This run uses the ASAP7 PDK with modified .lib files. The gates' delay, capacitance and power values were changed, so the results differ from those of the original ASAP7. The other PDK files (.lef, .gds, wire RC) are unchanged.

[config.mk]
export PLATFORM = asap7
export DESIGN_NAME = fp_exp_update_pipe_flat
export DESIGN_NICKNAME = d
export VERILOG_FILES = /design/src/rtl/fp_exp_update_if.sv /design/src/rtl/fp_exp_update_pipe.sv /design/src/flat_wrapper.sv
export SDC_FILE = /design/constraint.sdc
export NUM_CORES = 1
export LEC_CHECK = 0
export BUFFER_PORTS_ARGS = -buffer_cell BUFx2_ASAP7_75t_R
export CORE_MARGIN = 1
export CORE_UTILIZATION = 43
export CORNER = WC
export DETAILED_ROUTE_END_ITERATION = 10
export MAX_ROUTING_LAYER = M5
export PLACE_DENSITY = 0.81
export SLEW_MARGIN = 20
export SYNTH_ARGS = -nofsm -noshare
export SYNTH_HDL_FRONTEND = slang
export SYNTH_SLANG_ARGS = --single-unit
export TNS_END_PERCENT = 1
export WC_NLDM_LIB_FILES = /design/modified/asap7sc7p5t_AO_RVT_SS_nldm_211120.lib /design/modified/asap7sc7p5t_INVBUF_RVT_SS_nldm_220122.lib /design/modified/asap7sc7p5t_OA_RVT_SS_nldm_211120.lib /design/modified/asap7sc7p5t_SIMPLE_RVT_SS_nldm_211120.lib /design/modified/asap7sc7p5t_SEQ_RVT_SS_nldm_220123.lib
[constraint.sdc]
# times in ps, capacitances in fF
create_clock -name clk -period 340 [get_ports clk]
set_clock_uncertainty 5 [all_clocks]
set_input_delay 51 -clock clk [delete_from_list [all_inputs] [get_ports clk]]
set_output_delay 51 -clock clk [all_outputs]
set_load 1 [all_outputs]
[src/rtl/fp_exp_update_if.sv]
// Handshake and datapath bundle for the fp_exp_update_pipe exponent-update stage.
// The sticky/count signals only carry data when FP_EXP_UPDATE_STICKY_EN is defined.
`timescale 1ns/1ps
interface fp_exp_update_if #(
   parameter int EW    = 8,
   parameter int MW    = 23,
   parameter int TAG_W = 4
);
   logic             in_valid;
   logic             in_ready;
   logic [EW+1:0]    internal_exponent;
   logic [MW:0]      mantissa_mux_out;
   logic [MW+3:0]    sum;
   logic             eop;
   logic             zero_d;
   logic [TAG_W-1:0] in_tag;
   logic             out_valid;
   logic             out_ready;
   logic [EW-1:0]    e_exponent_update;
   logic             max_exponent_z;
   logic             min_exponent_z;
   logic [EW+1:0]    excessive_shift_left;
   logic             underflow_flag;
   logic [TAG_W-1:0] out_tag;
   logic             sticky_clr;
   logic             ovf_sticky;
   logic             unf_sticky;
   logic [15:0]      unf_count;

   modport master (
      output in_valid, internal_exponent, mantissa_mux_out, sum, eop, zero_d, in_tag,
             out_ready, sticky_clr,
      input  in_ready, out_valid, e_exponent_update, max_exponent_z, min_exponent_z,
             excessive_shift_left, underflow_flag, out_tag, ovf_sticky, unf_sticky, unf_count
   );

   modport slave (
      input  in_valid, internal_exponent, mantissa_mux_out, sum, eop, zero_d, in_tag,
             out_ready, sticky_clr,
      output in_ready, out_valid, e_exponent_update, max_exponent_z, min_exponent_z,
             excessive_shift_left, underflow_flag, out_tag, ovf_sticky, unf_sticky, unf_count
   );
endinterface

[src/rtl/fp_exp_update_pipe.sv]
// Exponent-update stage: classifies the widened exponent and registers the result behind a valid/ready slot.
// Optional exception stickies and underflow counter are enabled by FP_EXP_UPDATE_STICKY_EN.
`timescale 1ns/1ps
module fp_exp_update_pipe #(
   parameter int EW    = 8,
   parameter int MW    = 23,
   parameter int TAG_W = 4
) (
   input logic           clk,
   input logic           rst,
   fp_exp_update_if.slave bus
);
   localparam int IW = EW + 2;
   localparam logic [IW-1:0] IE_TOP = {2'b00, {EW{1'b1}}};

   logic [IW-1:0]    ie_s;
   logic             cancel_s;
   logic             accept_s;
   logic [EW-1:0]    exp_s;
   logic             max_s;
   logic             min_s;
   logic             unf_s;
   logic [IW-1:0]    shift_s;

   logic             valid_r;
   logic [EW-1:0]    exp_r;
   logic             max_r;
   logic             min_r;
   logic             unf_r;
   logic [IW-1:0]    shift_r;
   logic [TAG_W-1:0] tag_r;

   logic             unused_mant_s;

   assign ie_s          = bus.internal_exponent;
   assign cancel_s      = (bus.sum == {(MW+4){1'b0}}) && bus.eop && bus.zero_d;
   assign unused_mant_s = bus.mantissa_mux_out[MW];

   // Reset forces readiness so the stage never appears blocked while being cleared.
   assign bus.in_ready = rst || !valid_r || bus.out_ready;
   assign accept_s     = bus.in_valid && bus.in_ready && !rst;

   // Classification, first match wins; bit EW+1 set with bit EW clear falls to the pass-through case.
   always_comb begin
      exp_s   = {EW{1'b0}};
      max_s   = 1'b0;
      min_s   = 1'b0;
      unf_s   = 1'b0;
      shift_s = {IW{1'b0}};
      if (cancel_s) begin
         min_s = 1'b1;
      end else if ((ie_s[EW] && !ie_s[EW+1]) || (ie_s == IE_TOP)) begin
         exp_s = {EW{1'b1}};
         max_s = 1'b1;
      end else if (ie_s[EW+1] && ie_s[EW]) begin
         min_s   = 1'b1;
         unf_s   = 1'b1;
         shift_s = ~ie_s + {{(IW-1){1'b0}}, 1'b1};
      end else if (ie_s == {IW{1'b0}}) begin
         if (bus.sum[MW+3]) begin
            exp_s = {{(EW-1){1'b0}}, 1'b1};
         end else begin
            min_s = 1'b1;
            unf_s = |bus.mantissa_mux_out[MW-1:0];
         end
      end else begin
         exp_s = ie_s[EW-1:0];
      end
   end

   // Single-entry output register: load on transfer, drop valid when drained without refill.
   always_ff @(posedge clk) begin
      if (rst) begin
         valid_r <= 1'b0;
         exp_r   <= {EW{1'b0}};
         max_r   <= 1'b0;
         min_r   <= 1'b0;
         unf_r   <= 1'b0;
         shift_r <= {IW{1'b0}};
         tag_r   <= {TAG_W{1'b0}};
      end else if (accept_s) begin
         valid_r <= 1'b1;
         exp_r   <= exp_s;
         max_r   <= max_s;
         min_r   <= min_s;
         unf_r   <= unf_s;
         shift_r <= shift_s;
         tag_r   <= bus.in_tag;
      end else if (bus.out_ready) begin
         valid_r <= 1'b0;
      end
   end

   assign bus.out_valid            = valid_r;
   assign bus.e_exponent_update    = exp_r;
   assign bus.max_exponent_z       = max_r;
   assign bus.min_exponent_z       = min_r;
   assign bus.excessive_shift_left = shift_r;
   assign bus.underflow_flag       = unf_r;
   assign bus.out_tag              = tag_r;

`ifdef FP_EXP_UPDATE_STICKY_EN
   logic        ovf_evt_s;
   logic        unf_evt_s;
   logic        ovf_sticky_r;
   logic        unf_sticky_r;
   logic [15:0] unf_count_r;

   assign ovf_evt_s = accept_s && max_s;
   assign unf_evt_s = accept_s && unf_s;

   // Exception accumulation; an event coinciding with a clear survives the clear.
   always_ff @(posedge clk) begin
      if (rst) begin
         ovf_sticky_r <= 1'b0;
         unf_sticky_r <= 1'b0;
         unf_count_r  <= 16'h0000;
      end else if (bus.sticky_clr) begin
         ovf_sticky_r <= ovf_evt_s;
         unf_sticky_r <= unf_evt_s;
         unf_count_r  <= unf_evt_s ? 16'h0001 : 16'h0000;
      end else begin
         ovf_sticky_r <= ovf_sticky_r | ovf_evt_s;
         unf_sticky_r <= unf_sticky_r | unf_evt_s;
         if (unf_evt_s && (unf_count_r != 16'hFFFF)) begin
            unf_count_r <= unf_count_r + 16'h0001;
         end
      end
   end

   assign bus.ovf_sticky = ovf_sticky_r;
   assign bus.unf_sticky = unf_sticky_r;
   assign bus.unf_count  = unf_count_r;
`else
   logic unused_clr_s;

   assign unused_clr_s   = bus.sticky_clr;
   assign bus.ovf_sticky = 1'b0;
   assign bus.unf_sticky = 1'b0;
   assign bus.unf_count  = 16'h0000;
`endif
endmodule
[src/flat_wrapper.sv]
// flat-port wrapper written by rule: the top's interface ports become plain ports
module fp_exp_update_pipe_flat 
#(
   parameter int EW    = 8,
   parameter int MW    = 23,
   parameter int TAG_W = 4
)
  (clk, rst, bus_in_valid, bus_internal_exponent, bus_mantissa_mux_out, bus_sum, bus_eop, bus_zero_d, bus_in_tag, bus_out_ready, bus_sticky_clr, bus_in_ready, bus_out_valid, bus_e_exponent_update, bus_max_exponent_z, bus_min_exponent_z, bus_excessive_shift_left, bus_underflow_flag, bus_out_tag, bus_ovf_sticky, bus_unf_sticky, bus_unf_count);
  fp_exp_update_if #(.EW(EW), .MW(MW), .TAG_W(TAG_W)) bus_i ();
  input logic clk;
  input logic rst;
  input wire logic [$bits(bus_i.in_valid)-1:0] bus_in_valid;
  input wire logic [$bits(bus_i.internal_exponent)-1:0] bus_internal_exponent;
  input wire logic [$bits(bus_i.mantissa_mux_out)-1:0] bus_mantissa_mux_out;
  input wire logic [$bits(bus_i.sum)-1:0] bus_sum;
  input wire logic [$bits(bus_i.eop)-1:0] bus_eop;
  input wire logic [$bits(bus_i.zero_d)-1:0] bus_zero_d;
  input wire logic [$bits(bus_i.in_tag)-1:0] bus_in_tag;
  input wire logic [$bits(bus_i.out_ready)-1:0] bus_out_ready;
  input wire logic [$bits(bus_i.sticky_clr)-1:0] bus_sticky_clr;
  output wire logic [$bits(bus_i.in_ready)-1:0] bus_in_ready;
  output wire logic [$bits(bus_i.out_valid)-1:0] bus_out_valid;
  output wire logic [$bits(bus_i.e_exponent_update)-1:0] bus_e_exponent_update;
  output wire logic [$bits(bus_i.max_exponent_z)-1:0] bus_max_exponent_z;
  output wire logic [$bits(bus_i.min_exponent_z)-1:0] bus_min_exponent_z;
  output wire logic [$bits(bus_i.excessive_shift_left)-1:0] bus_excessive_shift_left;
  output wire logic [$bits(bus_i.underflow_flag)-1:0] bus_underflow_flag;
  output wire logic [$bits(bus_i.out_tag)-1:0] bus_out_tag;
  output wire logic [$bits(bus_i.ovf_sticky)-1:0] bus_ovf_sticky;
  output wire logic [$bits(bus_i.unf_sticky)-1:0] bus_unf_sticky;
  output wire logic [$bits(bus_i.unf_count)-1:0] bus_unf_count;
  assign bus_i.in_valid = bus_in_valid;
  assign bus_i.internal_exponent = bus_internal_exponent;
  assign bus_i.mantissa_mux_out = bus_mantissa_mux_out;
  assign bus_i.sum = bus_sum;
  assign bus_i.eop = bus_eop;
  assign bus_i.zero_d = bus_zero_d;
  assign bus_i.in_tag = bus_in_tag;
  assign bus_i.out_ready = bus_out_ready;
  assign bus_i.sticky_clr = bus_sticky_clr;
  assign bus_in_ready = bus_i.in_ready;
  assign bus_out_valid = bus_i.out_valid;
  assign bus_e_exponent_update = bus_i.e_exponent_update;
  assign bus_max_exponent_z = bus_i.max_exponent_z;
  assign bus_min_exponent_z = bus_i.min_exponent_z;
  assign bus_excessive_shift_left = bus_i.excessive_shift_left;
  assign bus_underflow_flag = bus_i.underflow_flag;
  assign bus_out_tag = bus_i.out_tag;
  assign bus_ovf_sticky = bus_i.ovf_sticky;
  assign bus_unf_sticky = bus_i.unf_sticky;
  assign bus_unf_count = bus_i.unf_count;
  fp_exp_update_pipe #(.EW(EW), .MW(MW), .TAG_W(TAG_W)) u_core (.clk(clk), .rst(rst), .bus(bus_i));
endmodule
[asap7_excerpts/config.mk]
# Excerpt of asap7/config.mk
# A value set with ?= is a default, which the design's own settings replace.
export DONT_USE_CELLS          = *x1p*_ASAP7* *xp*_ASAP7*
export DONT_USE_CELLS          += SDF* ICG*
export IO_PLACER_H             ?= M4
export IO_PLACER_V             ?= M5
export PLACE_DENSITY ?= 0.60
export MIN_ROUTING_LAYER       ?= M2
export MIN_CLK_ROUTING_LAYER   ?= M4
export MAX_ROUTING_LAYER       ?= M7
[asap7_excerpts/tech.lef]
# Excerpt of asap7/lef/asap7_tech_1x_201209.lef
LAYER M2
  TYPE ROUTING ;
  DIRECTION HORIZONTAL ;
  WIDTH 0.018 ;
  PITCH 0.045 0.036 ;
END M2
LAYER M3
  TYPE ROUTING ;
  DIRECTION VERTICAL ;
  PITCH 0.036 ;
  WIDTH 0.018 ;
END M3
LAYER M4
  TYPE ROUTING ;
  DIRECTION HORIZONTAL ;
  PITCH 0.048 ;
  WIDTH 0.024 ;
END M4
LAYER M5
  TYPE ROUTING ;
  DIRECTION VERTICAL ;
  PITCH 0.048 ;
  WIDTH 0.024 ;
END M5
LAYER M6
  TYPE ROUTING ;
  DIRECTION HORIZONTAL ;
  PITCH 0.064 ;
  WIDTH 0.032 ;
END M6
LAYER M7
  TYPE ROUTING ;
  DIRECTION VERTICAL ;
  PITCH 0.064 ;
  WIDTH 0.032 ;
  TYPE ROUTING ;
  DIRECTION VERTICAL ;
END M7
# Excerpt of asap7/lef/asap7sc7p5t_28_R_1x_220121a.lef
SITE asap7sc7p5t
  CLASS CORE ;
  SIZE 0.054 BY 0.270 ;
END asap7sc7p5t
[asap7_excerpts/setRC.tcl]
# Excerpt of asap7/setRC.tcl
# Resistance in kohm and capacitance in fF, per um of wire. Final timing uses extracted values instead.
set_layer_rc -layer M2 -resistance 4.62311E-02 -capacitance 1.84542E-01
set_layer_rc -layer M3 -resistance 3.63251E-02 -capacitance 1.53955E-01
set_layer_rc -layer M4 -resistance 2.03083E-02 -capacitance 1.89434E-01
set_layer_rc -layer M5 -resistance 1.93005E-02 -capacitance 1.71593E-01
set_layer_rc -layer M6 -resistance 1.18619E-02 -capacitance 1.76146E-01
set_layer_rc -layer M7 -resistance 1.25311E-02 -capacitance 1.47030E-01
set_wire_rc -signal -resistance 3.23151E-02 -capacitance 1.73323E-01
set_wire_rc -clock -resistance 5.13971E-02 -capacitance 1.44549E-01
[asap7_excerpts/modified/cells.lib]
/* Modified .lib (not the original ASAP7 values) */
/* An excerpt, not the whole library; the values are the modified ones that the flow read. It holds,
   for a selection of cell families, the type with the most instances after synthesis of run 1. Some
   cells of the worst setup path after layout of run 1 are included. Delay tables are given for some
   arcs of that path, cut to the rows and columns near its slews and loads. Where several tables fit
   an arc's edges, the slowest sets its delay; tables that set no delay on this path are left out.
   Further tables are examples, with their first few index points only. Units and nominal
   conditions, the same in each file, are given once. Everything else is left out. */
/* /design/modified/asap7sc7p5t_AO_RVT_SS_nldm_211120.lib (modified) */
library (asap7sc7p5t_AO_RVT_SS_nldm_211120) {
  delay_model : table_lookup;
  capacitive_load_unit (1,ff);
  leakage_power_unit : "1pW";
  time_unit : "1ps";
  voltage_unit : "1V";
  input_threshold_pct_fall : 50;
  input_threshold_pct_rise : 50;
  nom_voltage : 0.63;
  output_threshold_pct_fall : 50;
  output_threshold_pct_rise : 50;
  slew_lower_threshold_pct_fall : 10;
  slew_lower_threshold_pct_rise : 10;
  slew_upper_threshold_pct_fall : 90;
  slew_upper_threshold_pct_rise : 90;
  lu_table_template (delay_template_7x7_x1) {
    variable_1 : input_net_transition;
    variable_2 : total_output_net_capacitance;
  }
  cell (AO21x1_ASAP7_75t_R) {
    area : 0.08748;
    leakage_power () {
      value : 3446.43;
    }
    pin (Y) {
      direction : output;
      function : "(A1 * A2) + (B)";
      max_capacitance : 46.08;
    }
    pin (A1) {
      direction : input;
      capacitance : 0.45791;
    }
    pin (A2) {
      direction : input;
      capacitance : 0.470144;
    }
    pin (B) {
      direction : input;
      capacitance : 0.470935;
    }
  }
  cell (AO32x1_ASAP7_75t_R) {
    area : 0.11664;
    pin (Y) {
      direction : output;
      function : "(A1 * A2 * A3) + (B1 * B2)";
      max_capacitance : 46.08;
      timing () {
        related_pin : "A2";
        timing_sense : positive_unate;
        timing_type : combinational;
        when : "(A1 * A3 * B1 * !B2)";
        cell_rise (delay_template_7x7_x1) {
          index_1 ("5, 10, 20");
          index_2 ("0.72, 1.44");
          values ( \
            "23.5313, 27.7844", \
            "24.5014, 28.7531", \
            "26.3331, 30.5798" \
          );
        }
      }
    }
    pin (A1) {
      direction : input;
      capacitance : 0.41561;
    }
    pin (A2) {
      direction : input;
      capacitance : 0.34074;
    }
    pin (A3) {
      direction : input;
      capacitance : 0.383727;
    }
    pin (B1) {
      direction : input;
      capacitance : 0.369699;
    }
    pin (B2) {
      direction : input;
      capacitance : 0.332054;
    }
  }
}
/* /design/modified/asap7sc7p5t_INVBUF_RVT_SS_nldm_220122.lib (modified) */
library (asap7sc7p5t_INVBUF_RVT_SS_nldm_211120) {
  lu_table_template (delay_template_7x7_x1) {
    variable_1 : input_net_transition;
    variable_2 : total_output_net_capacitance;
  }
  power_lut_template (power_template_7x7_x1) {
    variable_1 : input_transition_time;
    variable_2 : total_output_net_capacitance;
  }
  cell (BUFx2_ASAP7_75t_R) {
    area : 0.0729;
    leakage_power () {
      value : 3017.44;
    }
    pin (Y) {
      direction : output;
      function : "A";
      max_capacitance : 92.16;
      timing () {
        related_pin : "A";
        timing_sense : positive_unate;
        timing_type : combinational;
        cell_rise (delay_template_7x7_x1) {
          index_1 ("5, 10, 20");
          index_2 ("1.44, 2.88");
          values ( \
            "19.5257, 23.7638", \
            "21.0434, 25.3005", \
            "23.9176, 28.1363" \
          );
        }
      }
      internal_power () {
        related_pin : "A";
        rise_power (power_template_7x7_x1) {
          index_1 ("5, 10, 20");
          index_2 ("1.44, 2.88");
          values ( \
            "0.158843, 0.166078", \
            "0.156648, 0.16364", \
            "0.151816, 0.157741" \
          );
        }
      }
    }
    pin (A) {
      direction : input;
      capacitance : 0.4052;
    }
  }
  cell (INVx1_ASAP7_75t_R) {
    area : 0.04374;
    leakage_power () {
      value : 968.806;
    }
    pin (Y) {
      direction : output;
      function : "!A";
      max_capacitance : 46.08;
      timing () {
        related_pin : "A";
        timing_sense : negative_unate;
        timing_type : combinational;
        cell_rise (delay_template_7x7_x1) {
          index_1 ("5, 10");
          index_2 ("0.72, 1.44");
          values ( \
            "6.55778, 9.65138", \
            "7.72563, 10.8406" \
          );
        }
      }
    }
    pin (A) {
      direction : input;
      capacitance : 0.613492;
    }
  }
}
/* /design/modified/asap7sc7p5t_OA_RVT_SS_nldm_211120.lib (modified) */
library (asap7sc7p5t_OA_RVT_SS_nldm_211120) {
  lu_table_template (delay_template_7x7_x1) {
    variable_1 : input_net_transition;
    variable_2 : total_output_net_capacitance;
  }
  power_lut_template (power_template_7x7_x1) {
    variable_1 : input_transition_time;
    variable_2 : total_output_net_capacitance;
  }
  cell (OA211x2_ASAP7_75t_R) {
    area : 0.11664;
    pin (Y) {
      direction : output;
      function : "(A1 * B * C) + (A2 * B * C)";
      max_capacitance : 92.16;
      timing () {
        related_pin : "A1";
        timing_sense : positive_unate;
        timing_type : combinational;
        cell_rise (delay_template_7x7_x1) {
          index_1 ("20, 40");
          index_2 ("11.52, 23.04");
          values ( \
            "42.7449, 62.9105", \
            "46.1278, 66.3412" \
          );
        }
      }
    }
    pin (A1) {
      direction : input;
      capacitance : 0.511345;
    }
    pin (A2) {
      direction : input;
      capacitance : 0.543985;
    }
    pin (B) {
      direction : input;
      capacitance : 0.412384;
    }
    pin (C) {
      direction : input;
      capacitance : 0.423926;
    }
  }
  cell (OA21x2_ASAP7_75t_R) {
    area : 0.10206;
    leakage_power () {
      value : 2870.03;
    }
    pin (Y) {
      direction : output;
      function : "(A1 * B) + (A2 * B)";
      max_capacitance : 92.16;
      timing () {
        related_pin : "B";
        timing_sense : positive_unate;
        timing_type : combinational;
        when : "(A1 * !A2)";
        cell_rise (delay_template_7x7_x1) {
          index_1 ("10, 20, 40");
          index_2 ("2.88, 5.76");
          values ( \
            "20.7998, 26.2704", \
            "22.1572, 27.6294", \
            "24.8281, 30.2994" \
          );
        }
      }
      internal_power () {
        related_pin : "B";
        when : "(!A1 * A2)";
        rise_power (power_template_7x7_x1) {
          index_1 ("5, 10, 20");
          index_2 ("1.44, 2.88, 5.76");
          values ( \
            "0.173444, 0.181063, 0.188162", \
            "0.171017, 0.178368, 0.185589", \
            "0.166919, 0.173575, 0.180786" \
          );
        }
      }
    }
    pin (A1) {
      direction : input;
      capacitance : 0.579696;
    }
    pin (A2) {
      direction : input;
      capacitance : 0.613504;
    }
    pin (B) {
      direction : input;
      capacitance : 0.600717;
    }
  }
}
/* /design/modified/asap7sc7p5t_SIMPLE_RVT_SS_nldm_211120.lib (modified) */
library (asap7sc7p5t_SIMPLE_RVT_SS_nldm_211120) {
  lu_table_template (delay_template_7x7_x1) {
    variable_1 : input_net_transition;
    variable_2 : total_output_net_capacitance;
  }
  cell (AND2x2_ASAP7_75t_R) {
    area : 0.08748;
    leakage_power () {
      value : 3410.27;
    }
    pin (Y) {
      direction : output;
      function : "(A * B)";
      max_capacitance : 92.16;
      timing () {
        related_pin : "B";
        timing_sense : positive_unate;
        timing_type : combinational;
        cell_rise (delay_template_7x7_x1) {
          index_1 ("5, 10, 20");
          index_2 ("1.44, 2.88");
          values ( \
            "20.4379, 24.5874", \
            "21.6388, 25.7867", \
            "23.9896, 28.1261" \
          );
        }
      }
    }
    pin (A) {
      direction : input;
      capacitance : 0.398271;
    }
    pin (B) {
      direction : input;
      capacitance : 0.436445;
    }
  }
  cell (AND3x1_ASAP7_75t_R) {
    area : 0.08748;
    pin (Y) {
      direction : output;
      function : "(A * B * C)";
      max_capacitance : 46.08;
      timing () {
        related_pin : "C";
        timing_sense : positive_unate;
        timing_type : combinational;
        cell_rise (delay_template_7x7_x1) {
          index_1 ("40, 80");
          index_2 ("2.88, 5.76");
          values ( \
            "41.8642, 55.7201", \
            "46.6431, 60.6458" \
          );
        }
      }
    }
    pin (A) {
      direction : input;
      capacitance : 0.488315;
    }
    pin (B) {
      direction : input;
      capacitance : 0.454908;
    }
    pin (C) {
      direction : input;
      capacitance : 0.454205;
    }
  }
  cell (NAND2x1_ASAP7_75t_R) {
    area : 0.08748;
    leakage_power () {
      value : 1774.63;
    }
    pin (Y) {
      direction : output;
      function : "(!A) + (!B)";
      max_capacitance : 46.08;
      timing () {
        related_pin : "A";
        timing_sense : negative_unate;
        timing_type : combinational;
        cell_rise (delay_template_7x7_x1) {
          index_1 ("5, 10, 20");
          index_2 ("0.72, 1.44");
          values ( \
            "8.15195, 10.7368", \
            "9.04738, 11.6544", \
            "10.974, 13.5652" \
          );
        }
      }
    }
    pin (A) {
      direction : input;
      capacitance : 0.73067;
    }
    pin (B) {
      direction : input;
      capacitance : 0.730311;
    }
  }
  cell (NOR2x1_ASAP7_75t_R) {
    area : 0.08748;
    leakage_power () {
      value : 2583.33;
    }
    pin (Y) {
      direction : output;
      function : "(!A * !B)";
      max_capacitance : 46.08;
      timing () {
        related_pin : "A";
        timing_sense : negative_unate;
        timing_type : combinational;
        cell_rise (delay_template_7x7_x1) {
          index_1 ("5, 10, 20");
          index_2 ("0.72, 1.44, 2.88");
          values ( \
            "14.2236, 18.9667, 28.3494", \
            "15.8883, 20.6666, 30.0879", \
            "18.7702, 23.5842, 33.0628" \
          );
        }
      }
    }
    pin (A) {
      direction : input;
      capacitance : 1.08124;
    }
    pin (B) {
      direction : input;
      capacitance : 1.099;
    }
  }
  cell (OR4x1_ASAP7_75t_R) {
    area : 0.10206;
    leakage_power () {
      value : 2034.91;
    }
    pin (Y) {
      direction : output;
      function : "(A) + (B) + (C) + (D)";
      max_capacitance : 46.08;
      timing () {
        related_pin : "A";
        timing_sense : positive_unate;
        timing_type : combinational;
        cell_rise (delay_template_7x7_x1) {
          index_1 ("5, 10");
          index_2 ("0.72, 1.44, 2.88");
          values ( \
            "11.2133, 14.0518, 19.4897", \
            "12.3033, 15.1424, 20.61" \
          );
        }
      }
    }
    pin (A) {
      direction : input;
      capacitance : 0.509669;
    }
    pin (B) {
      direction : input;
      capacitance : 0.46909;
    }
    pin (C) {
      direction : input;
      capacitance : 0.465385;
    }
    pin (D) {
      direction : input;
      capacitance : 0.48295;
    }
  }
  cell (TIELOx1_ASAP7_75t_R) {
    area : 0.04374;
    leakage_power () {
      value : 1.9842;
    }
    pin (L) {
      direction : output;
      function : "0";
    }
  }
  cell (XOR2x2_ASAP7_75t_R) {
    area : 0.16038;
    leakage_power () {
      value : 4443.57;
    }
    pin (Y) {
      direction : output;
      function : "(A * !B) + (!A * B)";
      max_capacitance : 92.16;
      timing () {
        related_pin : "A";
        timing_sense : positive_unate;
        timing_type : combinational;
        when : "!B";
        cell_rise (delay_template_7x7_x1) {
          index_1 ("5, 10, 20");
          index_2 ("1.44, 2.88, 5.76");
          values ( \
            "27.2131, 32.2431, 40.9096", \
            "28.4131, 33.4323, 42.0927", \
            "30.4802, 35.4992, 44.1456" \
          );
        }
      }
    }
    pin (A) {
      direction : input;
      capacitance : 0.915035;
    }
    pin (B) {
      direction : input;
      capacitance : 0.973248;
    }
  }
}
/* /design/modified/asap7sc7p5t_SEQ_RVT_SS_nldm_220123.lib (modified) */
library (asap7sc7p5t_SEQ_RVT_SS_nldm_220123) {
  lu_table_template (delay_template_7x7) {
    variable_1 : input_net_transition;
    variable_2 : total_output_net_capacitance;
  }
  power_lut_template (passive_power_template_7x1) {
    variable_1 : input_transition_time;
  }
  cell (DFFHQNx1_ASAP7_75t_R) {
    area : 0.2916;
    leakage_power () {
      value : 3746.41;
    }
    pin (QN) {
      direction : output;
      function : "IQN";
      max_capacitance : 46.08;
      timing () {
        related_pin : "CLK";
        timing_sense : non_unate;
        timing_type : rising_edge;
        cell_rise (delay_template_7x7) {
          index_1 ("40, 80");
          index_2 ("2.88, 5.76");
          values ( \
            "65.8599, 79.5828", \
            "72.5959, 86.32" \
          );
        }
      }
    }
    pin (CLK) {
      direction : input;
      capacitance : 0.424306;
      internal_power () {
        when : "(!D * !QN)";
        fall_power (passive_power_template_7x1) {
          index_1 ("5, 10, 20");
          values ( \
            "0.681466, 0.67829, 0.672104" \
          );
        }
      }
    }
    pin (D) {
      direction : input;
      capacitance : 0.49849;
    }
    ff (IQN,IQNN) {
      clocked_on : "CLK";
      next_state : "!D";
    }
  }
}
(results with the modified .lib)
Use of the excerpt's cells after synthesis of run 1
instances and area
  cell              count  area (um^2)
  INVx1             31     1.356
  BUFx2             30     2.187
  DFFHQNx1          25     7.290
  OA21x2            16     1.633
  AND2x2            14     1.225
  AO21x1            13     1.137
  OR4x1             10     1.021
  AO32x1            9      1.050
  NAND2x1           4      0.350
  XOR2x2            2      0.321
  NOR2x1            2      0.175
  OA211x2           1      0.117
  AND3x1            1      0.087
  TIELOx1           1      0.044
  other types (10)  29     3.047
  all cells         188    21.039

Cell delays on the worst setup path of the routed design of run 1
Extracted parasitics: loads include the wires, and delays are computed at the effective capacitance, not at the whole load.

start of the path
  path kind = reg2reg
  launch clock arrival = 57.0 ps

arc by arc
  cell      timing arc  edges         input wire delay (ps)  input transition (ps)  fanout  output load (fF)  arc delay (ps)
  DFFHQNx1  CLK to QN   rise to rise  0.0                    50.9                   4       2.91              67.8
  OA211x2   A1 to Y     rise to rise  0.2                    38.8                   17      11.54             45.5
  AND3x1    C to Y      rise to rise  1.0                    51.5                   4       3.02              43.8
  OA21x2    B to Y      rise to rise  0.3                    38.5                   6       3.05              24.8
  AO32x1    A2 to Y     rise to rise  0.3                    16.6                   1       0.50              24.4
  AND2x2    B to Y      rise to rise  0.0                    14.9                   1       0.63              20.4

end of the path
  arrival time = 285.5 ps
  required time = 379.7 ps
  slack = 94.2 ps

(results with the modified .lib)
==> run summary, run 1 <==
Area fraction in and, or, nand and nor cells after synthesis: 22.0%. Setup repair after global routing left no endpoint under its margin. The mean routed wirelength per cell works out to 1.59 um. In this run the remaining antenna-violating nets after routing total 0. The tools report the kind of end point of the critical path as a flop.

Of the total power, registers draw 60.2%. For the pin with the worst max-slew slack, the measured transition is 83.4 ps. Summed over all nets, the switching power comes to 38.1 uW.

Hold repair after CTS inserted 0 buffers. For the clock latency of the later-clocked register in the worst-skew pair, the log shows 57 ps. The number of flip-flops and latches in the synthesized netlist is 25, and the share of total power consumed by net switching is 20.2%. After synthesis, the most frequently instantiated cells are INVx1 (31), BUFx2 (30), DFFHQNx1 (25).

In this run the worst hold path is classified as in -> reg. The design draws 188 uW. The run gives 0 as the post-CTS setup repair buffer count.

The overall fraction of global-route tracks in use is 10.3%, and the achievable frequency is 4070 MHz. The cell count after synthesis was 188; the post-detailed-route DRC marker count was 0. At the end of routability-driven placement, the weighted congestion stood at 0.604.

The flow ran to the end, and the final reports show no timing, DRC or antenna violations. The routed design uses 76 um of M4 wire. The compound-cell area share of the yosys netlist is 23.6%, and the share of flip-flops with an asynchronous set or reset after synthesis is 0%. The most used flip-flop cell after synthesis is DFFHQNx1.

The initial utilization of the core area, before any placement, comes to 44.7%. STA classifies the critical path startpoint as a flop. STA puts the critical path data required time at 380 ps. For this design, the sink count on the clock tree is 25. For the number of antenna cells inserted, the log shows 0.

The wire length of the first global-routing pass was 802 um. The most numerous cell in the Yosys netlist is INVx1. Adder and majority gate portion of the synthesized area: 0%. The tools report the final count of negative-setup-slack endpoints as 0. The tools report the post-route M2 wirelength as 190 um.

The number of max-slew violations in the final report was 0; the number of placement rows was 25. The synthesized design spends more area on one cell type than any other, namely DFFHQNx1. The layout-stage area growth over the synthesis result is 33.7%, and the cell depth of the worst flop-to-flop path is 5. The beginning of the worst register-to-register path was u_core.bus.out_valid. The number of detailed-route iterations in the first pass came out at 2. The final layout contains routed wiring with a total length of 512 um. Buffer depth of the longest clock path: 2.

Summed over all nets, the half-perimeter wirelength after detailed placement is 441 um. In this run, the clock network consumes 15.4% of the power. The logs give 1,911 for the total via count in the routed design and 20 for the maximum number of pins on one net before global-route repair. The peak ir drop on the vdd network was 1.50 mV; the post-synthesis sequential area ratio was 34.7%. The run gives 1 as the CTS H-tree depth. In this run the worst setup path terminates at u_core.bus.excessive_shift_left[5].

The final count of hold timing violations was 0. Measured against its own limit, the worst slew margin works out to 73.9%. Port buffering added 95 buffers. The number of gates resized after CTS was 0. The cell at the root of the clock tree is BUFx2. The clock-pin slew reported for the worst setup and hold paths after clock tree synthesis works out to 51 ps. Setup total negative slack on the finished layout was measured at 0 ps.

Ranked by total cell area, the synthesized netlist is headed by DFFHQNx1 (35%), BUFx2 (10%), OA21x2 (7.8%). Max-cap violations in this run came to 0. Detailed routing placed a total of 198 um of wire on M3. For the number of cells in the design after placement, the log shows 319. The internal portion of the total power is 150 uW. For the leakage power, the log shows 483 nW.

The first routing iteration left 13 violations. The non-filler instance count after layout is 323, and the synthesized area per cell is 0.112 sq um. Endpoint arrival time on the critical path: 285 ps. The x dimension of the die is 8.99 um.

In this run the worst path has a maximum fanout of 17. Buffers inserted during clock tree synthesis total 3. Using the TritonRoute via totals, the vias-per-cell ratio works out to 5.92.

Of the available clock period, the critical path in the final layout requires 72.3%. The smallest clock period supported by the final layout is computed as 246 ps. In this run the worst setup path begins at u_core.bus.out_valid.

The worst setup path is of the reg -> reg kind. The core box area is 47.0 sq um, and the global-route congestion overflow total is 0. The logs give 1 for the count of yosys warnings during synthesis and 24 for the number of unique standard cell types used by synthesis. Of the total synthesized cell area, the portion taken by XOR and XNOR cells is 1.52%.

Dividing total power by cell area gives a power density of 6700 mW/mm^2. The portion of total power attributed to combinational logic was 24.4%. Net total in the final layout: 346.

The die extent in y came out at 8.99 um. In this run the cell area of the synthesized design comes to 21.0 sq um. The number of placed I/O pins was 117; the share of final-layout standard cells stronger than drive strength 1 was 49.8%. In this run the critical register-to-register path is captured at u_core.bus.excessive_shift_left[5]. TritonCTS built the clock tree. The share of synthesized area in the top cell type comes to 34.7%.

The die covers 80.9 sq um. Dominant combinational cell family by area after synthesis: compound AO/OA/AOI/OAI gates. The setup slack of the worst register-to-register path came out at 94 ps. Via count of the first global-routing pass: 1,992.
[flip-flops by register name, indices dropped and copies added, names as in the netlist]
register	count
u_core.bus.out_valid	1
u_core.bus.max_exponent_z	1
u_core.bus.underflow_flag	1
u_core.bus.e_exponent_update	8
u_core.bus.excessive_shift_left	9
u_core.bus.min_exponent_z	1
u_core.bus.out_tag	4
[cell type report]
cell class              instances  area, sq um
well taps                      50         1.46
multi-input cells              98         9.90
clock buffers                   3        0.219
inverters                      31         1.36
fillers                       297         18.9
clock inverters                 1       0.0583
tie cells                      19        0.831
repair buffers                 96         7.01
flip-flops and latches         25         7.29
[power groups by stage]
stage	Sequential [mW]	Combinational, mW	Clock, mW
after global routing	0.114	0.0484	0.0315
final	0.113	0.0460	0.0291
after global placement	0.118	0.0456	0
after CTS	0.113	0.0461	0.0297
after floorplan	0.118	0.0306	0
after detailed placement	0.118	0.0460	0
[worst min-delay path by stage]
| stage | end | slack [ps] | start | depth (start not counted) |
|---|---|---|---|---|
| after detailed placement | u_core.bus.min_exponent_z | 49 | u_core.bus.min_exponent_z | 2 |
| after CTS | u_core.bus.underflow_flag | 2 | rst | 2 |
| after global routing | u_core.bus.out_tag[2] | 0.2 | bus_in_tag[2] | 2 |
| after floorplan | u_core.bus.min_exponent_z | 48 | u_core.bus.min_exponent_z | 2 |
| after global placement | u_core.bus.min_exponent_z | 50 | u_core.bus.min_exponent_z | 2 |
| final | u_core.bus.underflow_flag | 3 | rst | 2 |
[logic make-up after synthesis]
logic type,Yosys count
other,1
flip-flops,25
buffers and inverters,64
AO/OA/AOI/OAI,47
AND/OR/NAND/NOR,49
XOR/XNOR,2
[cell usage in the layout, fill, tap and decap left out, types with 2 or more instances in the layout]
cell and count:
AO32x1 9, XOR2x2 2, TIELOx1 19, OR4x1 10
OA21x2 16, OR2x2 2, OAI21x1 4, BUFx2 98
INVx1 31, OR3x1 9, NAND2x1 4, AND2x2 14
NOR2x1 2, DFFHQNx1 25, OR5x1 5, AO21x1 13
OAI22x1 2
[critical path, cell delays in order (launching register included)]
cell and delay, ps:
DFFHQNx1 68, OA211x2 45, AND3x1 44, OA21x2 25, AO32x1 24, AND2x2 20
[through the flow]
stage | utilization [%] | setup slack (ps) | area, sq um | hold slack [ps]
after global placement | 59.2 | 35.5 | 27.8 | 49.8
after global routing | 59.8 | 89.8 | 28.1 | 0.204
after detailed placement | 59.2 | 35.4 | 27.8 | 49.5
after floorplan | - | 36.1 | 21.8 | 48.1
after CTS | 59.8 | 95.3 | 28.1 | 2.22
final | 59.8 | 94.2 | 28.1 | 3.19
[per-layer routing]
layer / GRT usage, % / part of all wire [%]
M7: - / 0
M6: - / 0
M5: 5.05 / 9.2
M4: 4.72 / 15
M3: 13.6 / 39
M2: 15.9 / 37
(Power assumes the default switching activity.)
==> run 2: changes to the inputs <==
--- a/config.mk
+++ b/config.mk
@@ -7,11 +7,11 @@
 export LEC_CHECK = 0
 export BUFFER_PORTS_ARGS = -buffer_cell BUFx2_ASAP7_75t_R
 export CORE_MARGIN = 1
-export CORE_UTILIZATION = 43
+export CORE_UTILIZATION = 39
 export CORNER = WC
 export DETAILED_ROUTE_END_ITERATION = 10
 export MAX_ROUTING_LAYER = M5
-export PLACE_DENSITY = 0.81
+export PLACE_DENSITY = 0.77
 export SLEW_MARGIN = 20
 export SYNTH_ARGS = -nofsm -noshare
 export SYNTH_HDL_FRONTEND = slang
==> constraint.sdc (replaced) <==
# times in ps, capacitances in fF
create_clock -name clk -period 210 [get_ports clk]
set_clock_uncertainty 5 [all_clocks]
set_input_delay 31.5 -clock clk [delete_from_list [all_inputs] [get_ports clk]]
set_output_delay 31.5 -clock clk [all_outputs]
set_load 1 [all_outputs]
(results with the modified .lib)
==> run summary, run 2 (same netlist as run 1, synthesis figures left out) <==
Via count normalized by instance count: 5.73 (-3.1%). Setup repair after global routing could not meet its margin everywhere. The slew of the pin with the lowest slew margin was 51.5 ps (-31.9 ps); the layout-stage area growth over the synthesis result was 47.7%. Kind of critical path: reg -> out. The final hold slack is 4.64 ps (+1.46 ps), and the leakage power is 572 nW (+18%). The start point of the worst min-delay path is bus_out_ready. The final count of hold timing violations is 0 (unchanged). The number of clock sinks seen by CTS is 25 (unchanged), and the maximum fanout encountered on the critical timing path is 2 (-15).

For the core box area, the log shows 51.2 sq um (+8.8%). Derived from the worst setup path, the maximum achievable clock frequency is 4580 MHz. The final reports fail on negative setup slack.

The effective utilization at floorplan came out at 41.1% (-3.6 points). Leaving out fill and tap cells, the most frequent cells in the layout are BUFx2 (101), INVx1 (31), BUFx3 (28), DFFHQNx1 (25), TIELOx1 (19). The worst slew margin relative to its limit came out at 83.9% (+10 points). The fill cell instance count of the final layout came out at 308 (+3.7%). Beginning of the worst register-to-register path: u_core.bus.out_valid.

For the setup slack of the worst register-to-register path, the log shows -6 ps (-101 ps). TritonCTS built the clock tree. The flip-flop count of the largest register, all copies and words added was 9 (unchanged); the share of final-layout standard cells stronger than drive strength 1 was 56.1% (+6.3 points).

The post-placement worst setup slack was -60.2 ps (-95.7 ps). The maximum number of pins on one net before global-route repair was 20 (unchanged); the mean routed wirelength per cell was 1.56 um (-1.6%). The path class of the tightest hold or removal check is in -> reg. X dimension of the die: 9.34 um (+3.9%). The total wirelength of the detailed-routed design was 554 um (+8.2%); the HPWL after detailed placement was 476 um (+7.8%). For the iteration-0 DRC count of the detailed router, the log shows 39 (+26). The overall fraction of global-route tracks in use is 10.2% (-0.097 points), and the CTS H-tree depth is 1 (unchanged). The aggregate negative setup slack is -22.4 ps (-22.4 ps). The kind of end point of the critical path was a primary output. Clock tree synthesis selected as its root buffer the cell BUFx2. For the final count of negative-setup-slack endpoints, the log shows 4 (+4). Critical path startpoint: u_core.bus.out_valid. Total via count in the routed design: 2,035 (+6.5%). The number of violations of the max-capacitance limit is 0 (unchanged), and the number of placement rows is 26 (+4.0%). The cell depth of the worst flop-to-flop path was 6 (+1); the count of input and output buffers was 95 (unchanged).

The die extent in y was 9.34 um (+3.9%). The post-detailed-route DRC marker count is 0 (unchanged), and the number of buffers created by CTS is 3 (unchanged). The endpoint arrival time on the critical path was 182 ps (-104 ps); the floorplan die area was 87.3 sq um (+7.9%).

For the via count of the first global-routing pass, the log shows 2,031 (+2.0%). The number of instances on the worst hold path works out to 3 (+1). Number of max-slew violations in the final report: 0 (unchanged). The run finished, with violations left. Remaining number of nets flagged by the antenna check after routing: 0 (unchanged). The net total in the final layout was 376 (+8.7%); the final period utilization was 104%. Number of detailed-route iterations in the first pass: 2 (unchanged). The required time at the worst-slack endpoint was 174 ps (-206 ps); the global-route congestion overflow total was 0 (unchanged). Leaving out fill and tap cells, the most frequent cell in the layout is BUFx2.

The buffer depth of the longest clock path is 2 (unchanged). The most critical setup path has its endpoint at bus_in_ready. The logs give 0.646 (+6.9%) for the final weighted congestion of routability-driven global placement and 117 (unchanged) for the number of placed I/O pins. The setup slack of the critical path after layout came out at -8.29 ps (-102 ps).

The cell area power density was 10,300 mW/mm^2 (+54%). The wire length of the first global-routing pass was 880 um (+9.7%). The shortest period the worst path allows is 218 ps, and the clock-pin slew reported for the worst setup and hold paths after clock tree synthesis is 48 ps (-3 ps). Peak ir drop on the vdd network: 2.71 mV (+80%). The startpoint kind of the worst setup timing path was a flop. Number of antenna cells inserted: 0 (unchanged).

The total power after layout came out at 320 uW (+70%). For the clock latency of the later-clocked register in the worst-skew pair, the log shows 55 ps (-2 ps). In this run the critical register-to-register path is captured at u_core.bus.excessive_shift_left[5].
## run 2: layout make-up
type / instances / area, sq um / area share [%]
clock buffer: 4 / 0.321 / 1.03
inverter: 31 / 1.36 / 4.36
multi-input combinational: 98 / 10.2 / 32.7
sequential: 25 / 7.29 / 23.5
tap: 52 / 1.52 / 4.88
tie: 19 / 0.831 / 2.67
timing repair buffer: 126 / 9.59 / 30.9
## run 2: worst min-delay path by stage
| stage | end | slack, ps |
|---|---|---|
| 2_1_floorplan | u_core.bus.out_tag[0] | 34 |
| 3_3_place_gp | u_core.bus.min_exponent_z | 51 |
| 3_5_place_dp | u_core.bus.min_exponent_z | 51 |
| 4_1_cts | u_core.bus.out_valid | 3 |
| 5_1_grt | u_core.bus.out_valid | 2 |
| 6_report | u_core.bus.out_valid | 5 |
## run 2: power breakdown
group          total [mW]  internal (mW)  switching [mW]
combinational      0.0855         0.0557          0.0293
clock              0.0512         0.0211          0.0301
sequential          0.183          0.181         0.00242
total               0.320          0.258          0.0618
## run 2: what timing repair did
item | 4_1_cts | 5_1_grt
hold endpoints to repair | 5 | 0
setup buffers | 0 | 1
resized for setup | 5 | 2
setup endpoints to repair | 12 | 5
pin swaps | 0 | 3
hold buffers | 5 | 0
## run 2: per-layer routing
metal / track usage [%] / vias up / wire length, um
M7: - / - / 0
M6: - / 0 / 0
M5: 3.92 / 0 / 37
M4: 4.45 / 52 / 81
M3: 14.1 / 185 / 236
M2: 16.2 / 970 / 199
M1: - / 828 / -
## run 2: critical path: stages (launching register included)
cell,delay [ps]
DFFHQNx1,57
BUFx3,25
OR3x1,23
BUFx3,21
## run 2: per-stage QoR
| stage | utilization [%] | cell area, sq um | std cells |
|---|---|---|---|
| final | 60.7 | 31.1 | 355 |
| after floorplan | - | 22.0 | 206 |
| after global placement | 58.7 | 30.1 | 345 |
| after global routing | 60.7 | 31.1 | 355 |
| after detailed placement | 58.7 | 30.1 | 345 |
| after CTS | 60.2 | 30.8 | 354 |
==> run 3: changes to the inputs <==
--- a/config.mk
+++ b/config.mk
@@ -7,11 +7,11 @@
 export LEC_CHECK = 0
 export BUFFER_PORTS_ARGS = -buffer_cell BUFx2_ASAP7_75t_R
 export CORE_MARGIN = 1
-export CORE_UTILIZATION = 39
+export CORE_UTILIZATION = 46
 export CORNER = WC
 export DETAILED_ROUTE_END_ITERATION = 10
 export MAX_ROUTING_LAYER = M5
-export PLACE_DENSITY = 0.77
+export PLACE_DENSITY = 0.85
 export SLEW_MARGIN = 20
 export SYNTH_ARGS = -nofsm -noshare
 export SYNTH_HDL_FRONTEND = slang
==> constraint.sdc (replaced) <==
# times in ps, capacitances in fF
create_clock -name clk -period 275 [get_ports clk]
set_clock_uncertainty 5 [all_clocks]
set_input_delay 41.25 -clock clk [delete_from_list [all_inputs] [get_ports clk]]
set_output_delay 41.25 -clock clk [all_outputs]
set_load 1 [all_outputs]
(results with the modified .lib)
==> run summary, run 3 (same netlist as run 1, synthesis figures left out) <==
The final weighted congestion of routability-driven global placement is 0.671 (+3.9%). The post-route M2 wirelength was 189 um (-5.0%); the number of cells on the critical path was 4 (+1). The cell depth of the worst flop-to-flop path was 4 (-2). For this run, the top clock speed supported by timing is 4260 MHz. The logs give 75.3% (-8.6 points) for the worst slew margin relative to its limit and 219 um (-7.2%) for the wire length on M3.

The remaining number of nets flagged by the antenna check after routing is 0 (unchanged), and the via count normalized by instance count is 5.85 (+2.0%). Utilization after layout: 67.0% (+6.3 points). For the via count of the first global-routing pass, the log shows 2,007 (-1.2%). The highest cell delay on the worst timing path was 69 ps (+11 ps); the global-route congestion overflow total was 0 (unchanged). STA classifies the critical path endpoint as a flop.

The run gives 78 um (-3.7%) as the routed length on M4. The endpoint identified for the worst register-to-register timing path is u_core.bus.e_exponent_update[6]. The startpoint identified for the worst register-to-register timing path is u_core.bus.out_valid. The number of antenna cells inserted came out at 0 (unchanged).

The final count of hold timing violations is 0 (unchanged). The peak ir drop on the vdd network was 1.95 mV (-28%); the shortest period the worst path allows was 235 ps. The cell area power density was 8080 mW/mm^2 (-22%); the critical path buffer and inverter count was 0 (-2).

The x dimension of the die is 8.76 um (-6.2%), and the hold-fix buffer count after cts is 6 (+1). The startpoint kind of the worst setup timing path was a flop. The run gives 3 (unchanged) as the number of buffers created by CTS. The non-filler instance count after layout was 333 (-6.2%). The library cells used most frequently in the layout, excluding fill and tap cells, are BUFx2 (104), INVx1 (31), DFFHQNx1 (25), TIELOx1 (19), OA21x2 (16). TritonCTS built the clock tree.

The tools report the overall fraction of global-route tracks in use as 11.1% (+0.89 points). Setup repair after global routing left no endpoint under its margin. The die extent in y came out at 8.76 um (-6.2%). The total wirelength of the detailed-routed design was 532 um (-4.0%).

The final count of negative-setup-slack endpoints is 0 (-4), and the post-detailed-route DRC marker count is 0 (unchanged). Leaving out fill and tap cells, the most frequent cell in the layout is BUFx2. The post-CTS setup repair buffer count came out at 0 (unchanged).

The number of clock sinks seen by CTS is 25 (unchanged), and the number of detailed-route iterations in the first pass is 4 (+2). The share of final-layout standard cells stronger than drive strength 1 came out at 51.9% (-4.2 points). The family with the most delay on the worst path is compound AO/OA/AOI/OAI gates. The cell at the slowest stage of the critical path was DFFHQNx1. The maximum fanout encountered on the critical timing path is 13 (+11). The number of placed I/O pins was 117 (unchanged); the post-CTS resize count was 0 (-5). The endpoint arrival time on the critical path is 275 ps (+93 ps).

The number of instances on the worst hold path was 3 (unchanged); the total via count in the routed design was 1,948 (-4.3%). The buffer depth of the longest clock path came out at 2 (unchanged). The net total in the final layout was 358 (-4.8%). Final hold slack: 12.1 ps (+7.44 ps).

The slew of the pin with the lowest slew margin was 79.1 ps (+27.6 ps). For the HPWL after detailed placement, the log shows 466 um (-2.0%). The logs give 56 ps (about the same) for the clock latency of the later-clocked register in the worst-skew pair and 40 ps (+47 ps) for the setup slack of the worst register-to-register path. The maximum number of pins on one net before global-route repair is 20 (unchanged). The tools report the CTS H-tree depth as 1 (unchanged). The count of input and output buffers was 95 (unchanged); the mean routed wirelength per cell was 1.60 um (+2.4%). Final period utilization: 85.3%.

The flip-flop count of the largest register, all copies and words added was 9 (unchanged). The tools report the end of the worst hold path as u_core.bus.excessive_shift_left[3]. Traced cell by cell, the critical path runs through NOR2x1, OR3x1, AO21x1, OA21x2.

The setup path with the least slack is of type reg -> reg. From synthesis to final layout, the design area changed by 38.3%. In this run the clock root is driven by a BUFx2. The effective utilization at floorplan was 48.5% (+7.4 points).

The wire length of the first global-routing pass was 840 um (-4.5%). The run gives 315 ps (+142 ps) as the required time at the worst-slack endpoint. Number of violations of the max-capacitance limit: 0 (unchanged).

The logs give 36 (-7.7%) for the iteration-0 DRC count of the detailed router and 323 (-6.4%) for the number of cells in the design after placement. The leakage power is 513 nW (-10%). The number of max-slew violations in the final report is 0 (unchanged). The run gives 235 uW (-27%) as the total power after layout. The tools report the floorplan die area as 76.8 sq um (-12%). The clock-pin slew reported for the worst setup and hold paths after clock tree synthesis is 52 ps (+4 ps). For the core box area, the log shows 43.4 sq um (-15%). The flow ran to the end, and the final reports show no timing, DRC or antenna violations. Aggregate negative setup slack: 0 ps (+22.4 ps).

For the number of placement rows, the log shows 24 (-7.7%). The tools report the start point of the worst min-delay path as bus_internal_exponent[3]. Class of the worst hold path: in -> reg.
run 3: per-layer routing:
| metal | GRT usage, % | part of all wire, % | up-vias |
|---|---|---|---|
| M1 | - | - | 792 |
| M2 | 16.7 | 36 | 941 |
| M3 | 15.6 | 41 | 165 |
| M4 | 4.83 | 15 | 50 |
| M5 | 5.05 | 8.6 | 0 |
| M6 | - | 0 | 0 |
| M7 | - | 0 | - |
run 3: power breakdown:
part	internal, mW	switching [mW]	total, mW	leakage, nW
Clock	0.0113	0.0238	0.0352	5.49
Sequential	0.138	0.00202	0.140	82.2
Combinational	0.0380	0.0211	0.0596	425
run 3: final cells by class:
class                      count  area (sq um)
fill                         261          14.3
multi-input combinational     98          9.96
timing repair buffer         108          7.98
sequential                    25          7.29
tap                           48          1.40
inverter                      31          1.36
tie                           19         0.831
clock buffer                   3         0.219
clock inverter                 1        0.0583
run 3: worst max-delay path by stage:
stage,startpoint,to,slack (ps)
floorplan,bus_internal_exponent[1],u_core.bus.e_exponent_update[0],-4
global placement,bus_sum[16],u_core.bus.e_exponent_update[3],-0.5
detailed placement,bus_sum[16],u_core.bus.e_exponent_update[6],-5
CTS,u_core.bus.out_valid,u_core.bus.e_exponent_update[6],37
global route,u_core.bus.out_valid,u_core.bus.e_exponent_update[2],29
finish,u_core.bus.out_valid,u_core.bus.e_exponent_update[6],40
run 3: worst reg2reg max path: stages, from the launching register on:
cell and delay, ps:
DFFHQNx1 69, NOR2x1 27, OR3x1 47, AO21x1 52, OA21x2 25
run 3: per-stage QoR:
step / worst slack, ps / cell area [sq um]
floorplan: -4.47 / 22.0
global placement: -0.455 / 28.4
detailed placement: -5.32 / 28.4
CTS: 37.1 / 29.1
global route: 29.3 / 29.1
finish: 40.4 / 29.1
